**config.mk**
```make
export PLATFORM = asap7
export DESIGN_NAME = seg7_scan_driver
export DESIGN_NICKNAME = d
export VERILOG_FILES = /design/src/rtl/seg7_pkg.sv /design/src/rtl/seg7_decode.sv /design/src/rtl/seg7_scan_driver.sv
export SDC_FILE = /design/constraint.sdc
export NUM_CORES = 1
export LEC_CHECK = 0
export BUFFER_PORTS_ARGS = -buffer_cell BUFx4_ASAP7_75t_R
export CAP_MARGIN = 20
export CELL_PAD_IN_SITES_DETAIL_PLACEMENT = 1
export CELL_PAD_IN_SITES_GLOBAL_PLACEMENT = 1
export CORE_MARGIN = 1
export CORE_UTILIZATION = 50
export CORNER = BC
export CTS_BUF_LIST = BUFx4_ASAP7_75t_R BUFx8_ASAP7_75t_R
export CTS_CLUSTER_SIZE = 30
export DETAILED_ROUTE_END_ITERATION = 10
export GPL_TIMING_DRIVEN = 0
export HOLD_SLACK_MARGIN = 10.0
export PLACE_DENSITY = 0.84
export SYNTH_ARGS = -nofsm -noshare
export SYNTH_HDL_FRONTEND = slang
export SYNTH_HIERARCHICAL = 1
export SYNTH_MINIMUM_KEEP_SIZE = 0
export SYNTH_SLANG_ARGS = --single-unit
```
**constraint.sdc**
```tcl
# times in ps, capacitances in fF
create_clock -name clk -period 265 [get_ports clk]
set_clock_uncertainty 20 [all_clocks]
set_input_delay 0 -clock clk [delete_from_list [all_inputs] [get_ports clk]]
set_output_delay 0 -clock clk [all_outputs]
set_load 5 [all_outputs]
```
**src/rtl/seg7_pkg.sv**
```systemverilog
// Shared constants and types for the 4-digit multiplexed 7-segment driver.
// Glyphs are active-low, bit order {g,f,e,d,c,b,a}; anodes are active-low.
package seg7_pkg;

    // Digit position within a scan frame: 0/1 = seg1 units/tens, 2/3 = seg2 units/tens
    typedef logic [1:0] digit_t;

    localparam logic [6:0] SEG_0     = 7'b1000000;
    localparam logic [6:0] SEG_1     = 7'b1111001;
    localparam logic [6:0] SEG_2     = 7'b0100100;
    localparam logic [6:0] SEG_3     = 7'b0110000;
    localparam logic [6:0] SEG_4     = 7'b0011001;
    localparam logic [6:0] SEG_5     = 7'b0010010;
    localparam logic [6:0] SEG_6     = 7'b0000010;
    localparam logic [6:0] SEG_7     = 7'b1111000;
    localparam logic [6:0] SEG_8     = 7'b0000000;
    localparam logic [6:0] SEG_9     = 7'b0010000;
    localparam logic [6:0] SEG_DASH  = 7'b0111111;
    localparam logic [6:0] SEG_BLANK = 7'b1111111;

    localparam logic [3:0] AN_OFF = 4'b1111;
    localparam logic [3:0] AN_D0  = 4'b1110;
    localparam logic [3:0] AN_D1  = 4'b1101;
    localparam logic [3:0] AN_D2  = 4'b1011;
    localparam logic [3:0] AN_D3  = 4'b0111;

    // One-hot-low anode pattern for a digit position
    function automatic logic [3:0] an_select(input digit_t d);
        logic [3:0] pat;
        case (d)
            2'd0:    pat = AN_D0;
            2'd1:    pat = AN_D1;
            2'd2:    pat = AN_D2;
            default: pat = AN_D3;
        endcase
        return pat;
    endfunction

endpackage

```
**src/rtl/seg7_decode.sv**
```systemverilog
// Nibble to active-low 7-segment glyph. 0xA is a dash, 0xB-0xF are blank,
// and a set suppress flag blanks the digit regardless of its value.
module seg7_decode
    import seg7_pkg::*;
(
    input  logic [3:0] nibble,
    input  logic       suppress,
    output logic [6:0] cat
);

    // Glyph lookup with suppression override
    always_comb begin
        cat = SEG_BLANK;
        if (!suppress) begin
            case (nibble)
                4'h0:    cat = SEG_0;
                4'h1:    cat = SEG_1;
                4'h2:    cat = SEG_2;
                4'h3:    cat = SEG_3;
                4'h4:    cat = SEG_4;
                4'h5:    cat = SEG_5;
                4'h6:    cat = SEG_6;
                4'h7:    cat = SEG_7;
                4'h8:    cat = SEG_8;
                4'h9:    cat = SEG_9;
                4'hA:    cat = SEG_DASH;
                default: cat = SEG_BLANK;
            endcase
        end
    end

endmodule

```
**src/rtl/seg7_scan_driver.sv**
```systemverilog
// Four-digit time-multiplexed common-anode display driver for two packed-BCD
// counter outputs. Inputs are latched once per frame so a frame never mixes
// old and new values; each dwell starts with all anodes off to avoid ghosting.
module seg7_scan_driver
    import seg7_pkg::*;
#(
    parameter int CLK_HZ      = 125000000,
    parameter int DIGIT_HZ    = 1000,
    parameter int DEAD_CYC    = 1250,
    parameter int BLINK_HZ    = 2,
    parameter int LZ_SUPPRESS = 1
) (
    input  logic       clk,
    input  logic       rst,
    input  logic [7:0] seg1,
    input  logic [7:0] seg2,
    input  logic       blink,
    output logic [3:0] an,
    output logic [6:0] cat,
    output logic       frame_start
);

    localparam int DWELL = CLK_HZ / DIGIT_HZ;
    localparam int HALF  = CLK_HZ / (2 * BLINK_HZ);
    localparam int DW_W  = (DWELL > 1) ? $clog2(DWELL) : 1;
    localparam int BL_W  = (HALF > 1) ? $clog2(HALF) : 1;

    localparam logic [DW_W-1:0] DWELL_LAST = DW_W'(DWELL - 1);
    localparam logic [DW_W-1:0] DEAD_END   = DW_W'(DEAD_CYC);
    localparam logic [BL_W-1:0] HALF_LAST  = BL_W'(HALF - 1);
    localparam bit              LZ_ON      = (LZ_SUPPRESS != 0);

    // A dwell must fit the dead window plus at least two lit cycles
    if (DWELL < DEAD_CYC + 2) begin : g_dwell_check
        $error("seg7_scan_driver: DWELL (%0d) must be at least DEAD_CYC+2 (%0d)",
               DWELL, DEAD_CYC + 2);
    end

    logic [DW_W-1:0] dwell;
    digit_t          idx;
    logic [BL_W-1:0] blink_cnt;
    logic            phase;
    logic [7:0]      shadow1;
    logic [7:0]      shadow2;

    logic            frame_latch;
    logic            lit;
    logic [3:0]      nibble;
    logic            suppress;
    logic [6:0]      glyph;
    logic [3:0]      an_next;
    logic [6:0]      cat_next;

    assign frame_latch = (dwell == '0) && (idx == 2'd0);
    assign lit         = (dwell >= DEAD_END);

    // Dwell counter and digit index: advance to the next digit on dwell wrap
    always_ff @(posedge clk) begin
        if (!rst) begin
            dwell <= '0;
            idx   <= 2'd0;
        end else if (dwell == DWELL_LAST) begin
            dwell <= '0;
            idx   <= digit_t'(idx + 2'd1);
        end else begin
            dwell <= dwell + 1'b1;
        end
    end

    // Free-running blink timer; the visible phase toggles every half period
    always_ff @(posedge clk) begin
        if (!rst) begin
            blink_cnt <= '0;
            phase     <= 1'b1;
        end else if (blink_cnt == HALF_LAST) begin
            blink_cnt <= '0;
            phase     <= ~phase;
        end else begin
            blink_cnt <= blink_cnt + 1'b1;
        end
    end

    // Frame-coherent shadow copy of both inputs, captured at the start of digit 0
    always_ff @(posedge clk) begin
        if (!rst) begin
            shadow1 <= 8'hFF;
            shadow2 <= 8'hFF;
        end else if (frame_latch) begin
            shadow1 <= seg1;
            shadow2 <= seg2;
        end
    end

    // Select the nibble for the current digit; odd positions are tens digits
    always_comb begin
        nibble = 4'hF;
        case (idx)
            2'd0:    nibble = shadow1[3:0];
            2'd1:    nibble = shadow1[7:4];
            2'd2:    nibble = shadow2[3:0];
            default: nibble = shadow2[7:4];
        endcase
        suppress = LZ_ON && idx[0] && (nibble == 4'h0);
    end

    seg7_decode u_decode (
        .nibble   (nibble),
        .suppress (suppress),
        .cat      (glyph)
    );

    // Next output values: dark during the dead window, blink masks segments only
    always_comb begin
        an_next  = AN_OFF;
        cat_next = SEG_BLANK;
        if (lit) begin
            an_next = an_select(idx);
            if (!(blink && !phase)) begin
                cat_next = glyph;
            end
        end
    end

    // Registered outputs, one cycle behind the internal state
    always_ff @(posedge clk) begin
        if (!rst) begin
            an          <= AN_OFF;
            cat         <= SEG_BLANK;
            frame_start <= 1'b0;
        end else begin
            an          <= an_next;
            cat         <= cat_next;
            frame_start <= frame_latch;
        end
    end

endmodule

```
==> out/qor.csv, run 1 <==
stage;metric;value;unit
hold_path;hold_path.class;in -> reg;
timing;min_period;257;ps
timing;hold_viol_final;0;
final_layout;finalNetCount;570;
clocking;cts_sinks;73;
power_and_ir_drop;p_clk_share;30.8;%
floorplan;rows;39;
timing;max_clock_freq;3880;MHz
global_route;first_global_vias;4429;
clocking;cts_buffer_depth;2;
clocking;cts_htree_levels;3;
worst_setup_path;crit_path_start;idx[0]$_SDFFE_PN0P_;
final_layout;fin_util;61.9;%
placed_design;gp_congestion;0.563;
drt;ant_nets;0;
floorplan;core;113;um^2
worst_setup_path;crit_fanout;10;
clocking;cts_buffers;9;
global_route;grt_pass1_wl;2.06;mm
timing;rsz0062_at_grt;no;
worst_setup_path;start_kind;flip-flop;
timing;setup_viol;0;
floorplan;die_area;162;um^2
clocking;clk_latency;48;ps
final_layout;fin_area;69.7;um^2
placed_design;portBuffers;29;
timing;slew_headroom;81.1;%
clocking;root_buffer;BUFx4;
power_and_ir_drop;peakVddDrop;5410;uV
drt;routedWlPerCell;1.97;um
worst_setup_path;critPathRequiredTime;292;ps
final_layout;antennaDiodeCount;0;
synthesis;netlist_area;57.6;um^2
timing;slew_viol_final;0;
floorplan;die_x;12.7;um
timing;worstMarginPinSlew;60.6;ps
global_route;grt_overflow;0;
hold_path;hold_path.startpoint;rst;
worst_setup_path;rr_startpoint;idx[0]$_SDFFE_PN0P_;
power_and_ir_drop;power_density;12100;mW/mm^2
worst_setup_path;cp-end-kind;flip-flop;
power_and_ir_drop;power_frac_comb;17.4;%
placed_design;placed_area;62.9;um^2
floorplan;initial_utilization;51.2;%
job;drv_cap;0;
placed_design;dpl.hpwl;810;um
power_and_ir_drop;seq_power_share;51.8;%
synthesis;ys_warn_count;33;
clocking;cts.clk_slew.worst_paths;20;ps
worst_setup_path;worst-endpoint-arrival;284;ps
power_and_ir_drop;p_int;607;uW
drt;drt_first_pass_iters;2;
synthesis;synthDistinctLibCells;30;
power_and_ir_drop;switchingPower;237;uW
global_route;grt_start_max_net_pins;14;
synthesis;ys_seq_area_share;36.9;%
global_route;track_usage;9.65;%
power_and_ir_drop;leakagePower;0.0458;uW
clocking;cts_tree;built;
timing;worst_slack;7.51;ps
timing;period_share;97.2;%
power_and_ir_drop;totalPowerFinal;844;uW
drt;viasPerCell;7.10;
power_and_ir_drop;switching_share;28.1;%
floorplan;io_pins;31;
outcome;status;finished, final reports clean;
synthesis;ys_ff_latch;73;
synthesis;syn_inst;438;
synthesis;synthFlopType;DFFHQNx1;
worst_setup_path;path_class;reg -> reg;
drt;via_count;4501;
final_layout;area_growth;21.0;%
synthesis;syn_nets;457;
timing;hold_slack;12.6;ps
final_layout;drive_gt1_share;43.0;%
drt;drcViolationCount;0;
clocking;cts_setup_buffers;0;
synthesis;synth.avg_cell_area;0.132;um^2
floorplan;dieHeight;12.7;um
drt;routed_wl;1.25;mm
placed_design;post-place-ws;-10.3;ps
drt;first_iter_violations;95;
synthesis;ys_async_sr_fraction;0;%
-- state kept, by name, indices dropped and copies added (netlist names) --
name and count:
shadow1 8, frame_start 1, blink_cnt 25, dwell 17, phase 1, idx 2, an 4, cat 7
shadow2 8
-- kinds of logic (layout without fill, tap and decap cells) --
group / Yosys count / after routing / share of synthesized area (%)
DFF: 73 / 73 / 36.9
AOI/OAI and AO/OA: 99 / 99 / 22.4
and+or+nand+nor: 185 / 185 / 30.5
buffers and inverters: 74 / 192 / 8.20
xor gates and xnor gates: 7 / 7 / 1.95
-- metrics by stage --
step                TNS [ps]  cells
finish                     0    634
global route               0    634
global placement       -22.6    545
detailed placement     -26.7    545
floorplan                  0    438
CTS                        0    634
-- layer usage --
| layer | track usage, % | vias to the layer above | routed length, um |
|---|---|---|---|
| M1 | - | 1794 | - |
| M2 | 20.6 | 2482 | 484 |
| M3 | 21.2 | 187 | 665 |
| M4 | 1.83 | 38 | 63 |
| M5 | 3.10 | 0 | 37 |
| M6 | 0 | 0 | 0 |
| M7 | 0 | - | 0 |
-- power by group through the flow --
stage	registers, uW	logic, uW	clock network [uW]
floorplan	452	94.5	0
global placement	453	112	0
detailed placement	453	114	0
CTS	437	145	261
global route	437	153	276
finish	437	147	260
-- synthesized netlist by cell type, drive strengths merged (7+ instances only) --
library cell / count / area (um^2)
NAND2: 28 / 2.45
OR3: 22 / 1.94
OAI21: 20 / 2.33
AO21: 35 / 3.06
BUF: 34 / 2.96
AND3: 26 / 2.27
OR2: 13 / 1.14
NOR2: 11 / 1.02
AND2: 20 / 1.75
INV: 40 / 1.76
OR5: 7 / 0.816
DFFHQN: 73 / 21.3
OA211: 16 / 1.87
AO31: 18 / 4.20
OR4: 45 / 4.59
-- repair_timing --
action                                  in CTS  in global routing
hold buffers                                73                  0
endpoints found under the hold margin       73                  0
endpoints found under the setup margin       3                  3
pin swaps                                    0                  0
gates resized for setup                      1                  2
-- cell usage in the layout (no fill, tap or decap), drive strengths merged --
master  count
AND2       20
AND3       26
AND4        5
AND5        4
AO21       35
AO221       2
AO31       18
AOI211      1
BUF       145
DFFHQN     73
INV        47
NAND2      28
NOR2       11
NOR3        4
OA21        5
OA211      16
OA31        2
OAI21      20
OR2        13
OR3        22
OR4        45
OR5         7
XNOR2       2
XOR2        5
-- path summary, 6_finish.rpt --
path | end | slack (ps) | cells past startpoint
setup / recovery | cat[5]$_SDFF_PP1_ | 8 | 9
setup reg to reg | cat[5]$_SDFF_PP1_ | 8 | 9
hold / removal | blink_cnt[3]$_SDFF_PP0_ | 13 | 7
hold reg to reg | blink_cnt[3]$_SDFF_PP0_ | 28 | 2
-- layout make-up --
cell class	instances	area [um^2]
fill	849	42.9
multi-input combinational	291	31.6
sequential	73	21.3
timing repair buffer	102	8.28
buffer	34	2.97
tap	78	2.27
inverter	40	1.78
clock buffer	9	0.919
clock inverter	7	0.554
-- worst max-delay path: stages (launching register included) --
cell	delay [ps]
DFFHQNx2	51
BUFx2	29
NAND2x1	8
OA211x2	26
AO21x1	18
BUFx6f	16
OR2x2	18
AO21x1	18
AO221x2	24
OR4x1	24
Note: power is estimated with default switching activity, not from simulation.
==> inputs of run 2 (changes only) <==
- BUFFER_PORTS_ARGS: -buffer_cell BUFx4_ASAP7_75t_R -> unset
- CORE_UTILIZATION: 50 -> 52
- DONT_BUFFER_PORTS: unset -> 1
- PLACE_DENSITY: 0.84 -> 0.83
==> run 2 against run 1 <==
Against the previous run:
- cell area fell by 0.40%
- utilization increased by 2.7 points
- worst setup slack got worse by 0.59 ps
- combinational power up 7%
- register-to-register slack barely moved
- routed wire length rose by 23%
- non-clock buffer count increased by 6
- die area decreased by 3.3%
- flip-flop and latch count is the same
- total power rose by 4.2%
- first-iteration DRC count is 24% higher
- sequential power is essentially flat
- largest power group unchanged
==> out/qor.csv, run 2 (synthesis gave the netlist of run 1 again) <==
stage;metric;value;unit;change
power_and_ir_drop;peakVddDrop;7920;uV;+46%
clocking;cts_setup_buffers;0;;unchanged
clocking;cts_buffer_depth;2;;unchanged
placed_design;dpl.hpwl;804;um;-0.74%
timing;rsz0062_at_grt;no;;
worst_setup_path;start_kind;flip-flop;;
floorplan;rows;38;;-2.6%
global_route;grt_pass1_wl;2.44;mm;+18%
final_layout;reg_top3;blink_cnt x25, dwell x17;;
final_layout;finalNetCount;576;;+1.1%
timing;setup_viol;0;;unchanged
clocking;cts.clk_slew.worst_paths;18;ps;-2 ps
outcome;status;finished, final reports clean;;
hold_path;hold_path.class;in -> reg;;
final_layout;largest_reg_flops;25;;unchanged
drt;drcViolationCount;0;;unchanged
worst_setup_path;cp_slowest_cell;DFFHQNx2;;
power_and_ir_drop;power_density;12700;mW/mm^2;+4.7%
power_and_ir_drop;p_clk_share;32.3;%;+1.5 points
drt;m2_length;545;um;+13%
floorplan;die_x;12.5;um;-1.6%
floorplan;io_pins;31;;unchanged
timing;hold_viol_final;0;;unchanged
final_layout;multiInputGateArea;31.6;um^2;unchanged
floorplan;initial_utilization;53.6;%;+2.4 points
worst_setup_path;cp_cell_sequence;BUFx2, NAND2x1, OA211x2, AO21x1, BUFx6f, OR2x2, AO21x1, AO221x2, OR4x1;;
worst_setup_path;crit_path_start;idx[0]$_SDFFE_PN0P_;;
worst_setup_path;cp_common_cell;AO21x1;;
timing;slew_viol_final;0;;unchanged
final_layout;final_cells;638;;+0.63%
worst_setup_path;path_class;reg -> reg;;
power_and_ir_drop;switchingPower;229;uW;-3.5%
clocking;cts_buffers;9;;unchanged
drt;drt_first_pass_iters;4;;+2
timing;min_period;258;ps;+0.587 ps
final_layout;antennaDiodeCount;0;;unchanged
drt;viasPerCell;7.42;;+4.5%
clocking;cts_sinks;73;;unchanged
placed_design;portBuffers;0;;-100%
power_and_ir_drop;switching_share;26.0;%;-2.1 points
clocking;cts_htree_levels;3;;unchanged
floorplan;dieHeight;12.5;um;-1.6%
final_layout;area_growth;20.5;%;
worst_setup_path;worst-endpoint-arrival;285;ps;about the same
timing;slew_headroom;80.5;%;-0.55 points
timing;setup_tns;0;ps;unchanged
drt;wl_m3;838;um;+26%
drt;wl_m4;107;um;+70%
placed_design;gp_congestion;0.521;;-7.5%
placed_design;dp.cells;514;;-5.7%
drt;routed_wl;1.54;mm;+23%
power_and_ir_drop;p_int;651;uW;+7.3%
clocking;cts_tree;built;;
drt;routedWlPerCell;2.41;um;+22%
power_and_ir_drop;leakagePower;0.0444;uW;-3.0%
drt;via_count;4732;;+5.1%
timing;worstMarginPinSlew;62.4;ps;+1.77 ps
final_layout;regArea;21.3;um^2;unchanged
final_layout;top_register;blink_cnt;;
worst_setup_path;critPathRequiredTime;292;ps;about the same
drt;ant_nets;0;;unchanged
drt;first_iter_violations;118;;+24%
hold_path;hold_path.startpoint;rst;;
global_route;grt_start_max_net_pins;12;;-2
worst_setup_path;cp-end-kind;flip-flop;;
floorplan;core;107;um^2;-4.5%
worst_setup_path;critPathMaxStageDelay;52;ps;about the same
global_route;track_usage;12.4;%;+2.8 points
final_layout;drive_gt1_share;43.6;%;+0.61 points
job;drv_cap;0;;unchanged
floorplan;die_area;157;um^2;-3.3%
timing;period_share;97.4;%;+0.22 points
global_route;grt_overflow;0;;unchanged
global_route;first_global_vias;4666;;+5.4%
timing;hold_slack;18.3;ps;+5.72 ps
power_and_ir_drop;seq_power_share;49.8;%;-2.0 points
power_and_ir_drop;power_frac_comb;17.9;%;+0.5 points
clocking;root_buffer;BUFx4;;
clocking;clk_latency;48;ps;about the same
final_layout;final_cell_mix;131 x BUFx2, 72 x DFFHQNx1, 45 x OR4x1, 38 x INVx1, 35 x AO21x1;;
worst_setup_path;crit_fanout;10;;unchanged
final_layout;final_common_cell;BUFx2;;
final_layout;fin_util;64.6;%;+2.7 points
worst_setup_path;rr_startpoint;idx[0]$_SDFFE_PN0P_;;
timing;max_clock_freq;3870;MHz;-0.23%
final_layout;fillers;833;;-1.9%
[run 2: cell count changes in the layout (fill, tap and decap cells not counted)]
cell / delta
INVx5: -2
INVx4: -1
BUFx4: -27
BUFx2: +34
BUFx8: +2
INVx2: +1
BUFx3: +1
INVx3: -2
[run 2: worst paths after layout]
kind         slack (ps)                      end  depth (start not counted)
max reg2reg           7        cat[5]$_SDFF_PP1_                          9
min                  18      dwell[2]$_SDFF_PP0_                          7
max                   7        cat[5]$_SDFF_PP1_                          9
min reg2reg          29  blink_cnt[3]$_SDFF_PP0_                          2
[run 2: power groups by stage]
| stage | Clock [uW] | Sequential [uW] | Combinational [uW] |
|---|---|---|---|
| 2_1_floorplan | 0 | 452 | 94.5 |
| 3_3_place_gp | 0 | 453 | 102 |
| 3_5_place_dp | 0 | 453 | 104 |
| 5_1_grt | 298 | 438 | 163 |
| 6_report | 284 | 438 | 158 |
| 4_1_cts | 285 | 438 | 150 |
[run 2: timing repair]
item                       in CTS  in global routing
setup endpoints to repair       2                  4
hold endpoints to repair       73                  0
hold buffers                  108                  0
gates resized for setup         1                  3
pin swaps                       0                  0
[run 2: metal layers]
layer / global-route usage, % / vias to the layer above / part of all wire (%)
M1: - / 1806 / -
M2: 26.1 / 2614 / 36
M3: 28.3 / 266 / 55
M4: 2.11 / 46 / 7.0
M5: 3.34 / 0 / 2.8
M6: 0 / 0 / 0
M7: 0 / - / 0
[run 2: critical path, delay by kind of cell, from the launching register on]
kind                   cells  cell delay [ps]
AOI/OAI and AO/OA          4               87
DFF                        1               52
and+or+nand+nor            3               51
buffers and inverters      2               46
[run 2: area by class of cell]
cell class	count	share of cell area, %
tap	76	3.19
sequential	73	30.7
clock inverter	3	0.252
clock buffer	13	2.12
inverter	40	2.56
timing repair buffer	108	11.3
buffer	34	4.31
multi-input combinational	291	45.5
[run 2: through the flow]
stage               setup WS (ps)  area [um^2]  power, uW
finish                       6.92         69.4        880
global route                 1.32         69.4        899
CTS                          5.73         69.4        873
detailed placement          -8.76         59.8        557
global placement            -6.03         59.8        555
floorplan                    9.77         57.6        547
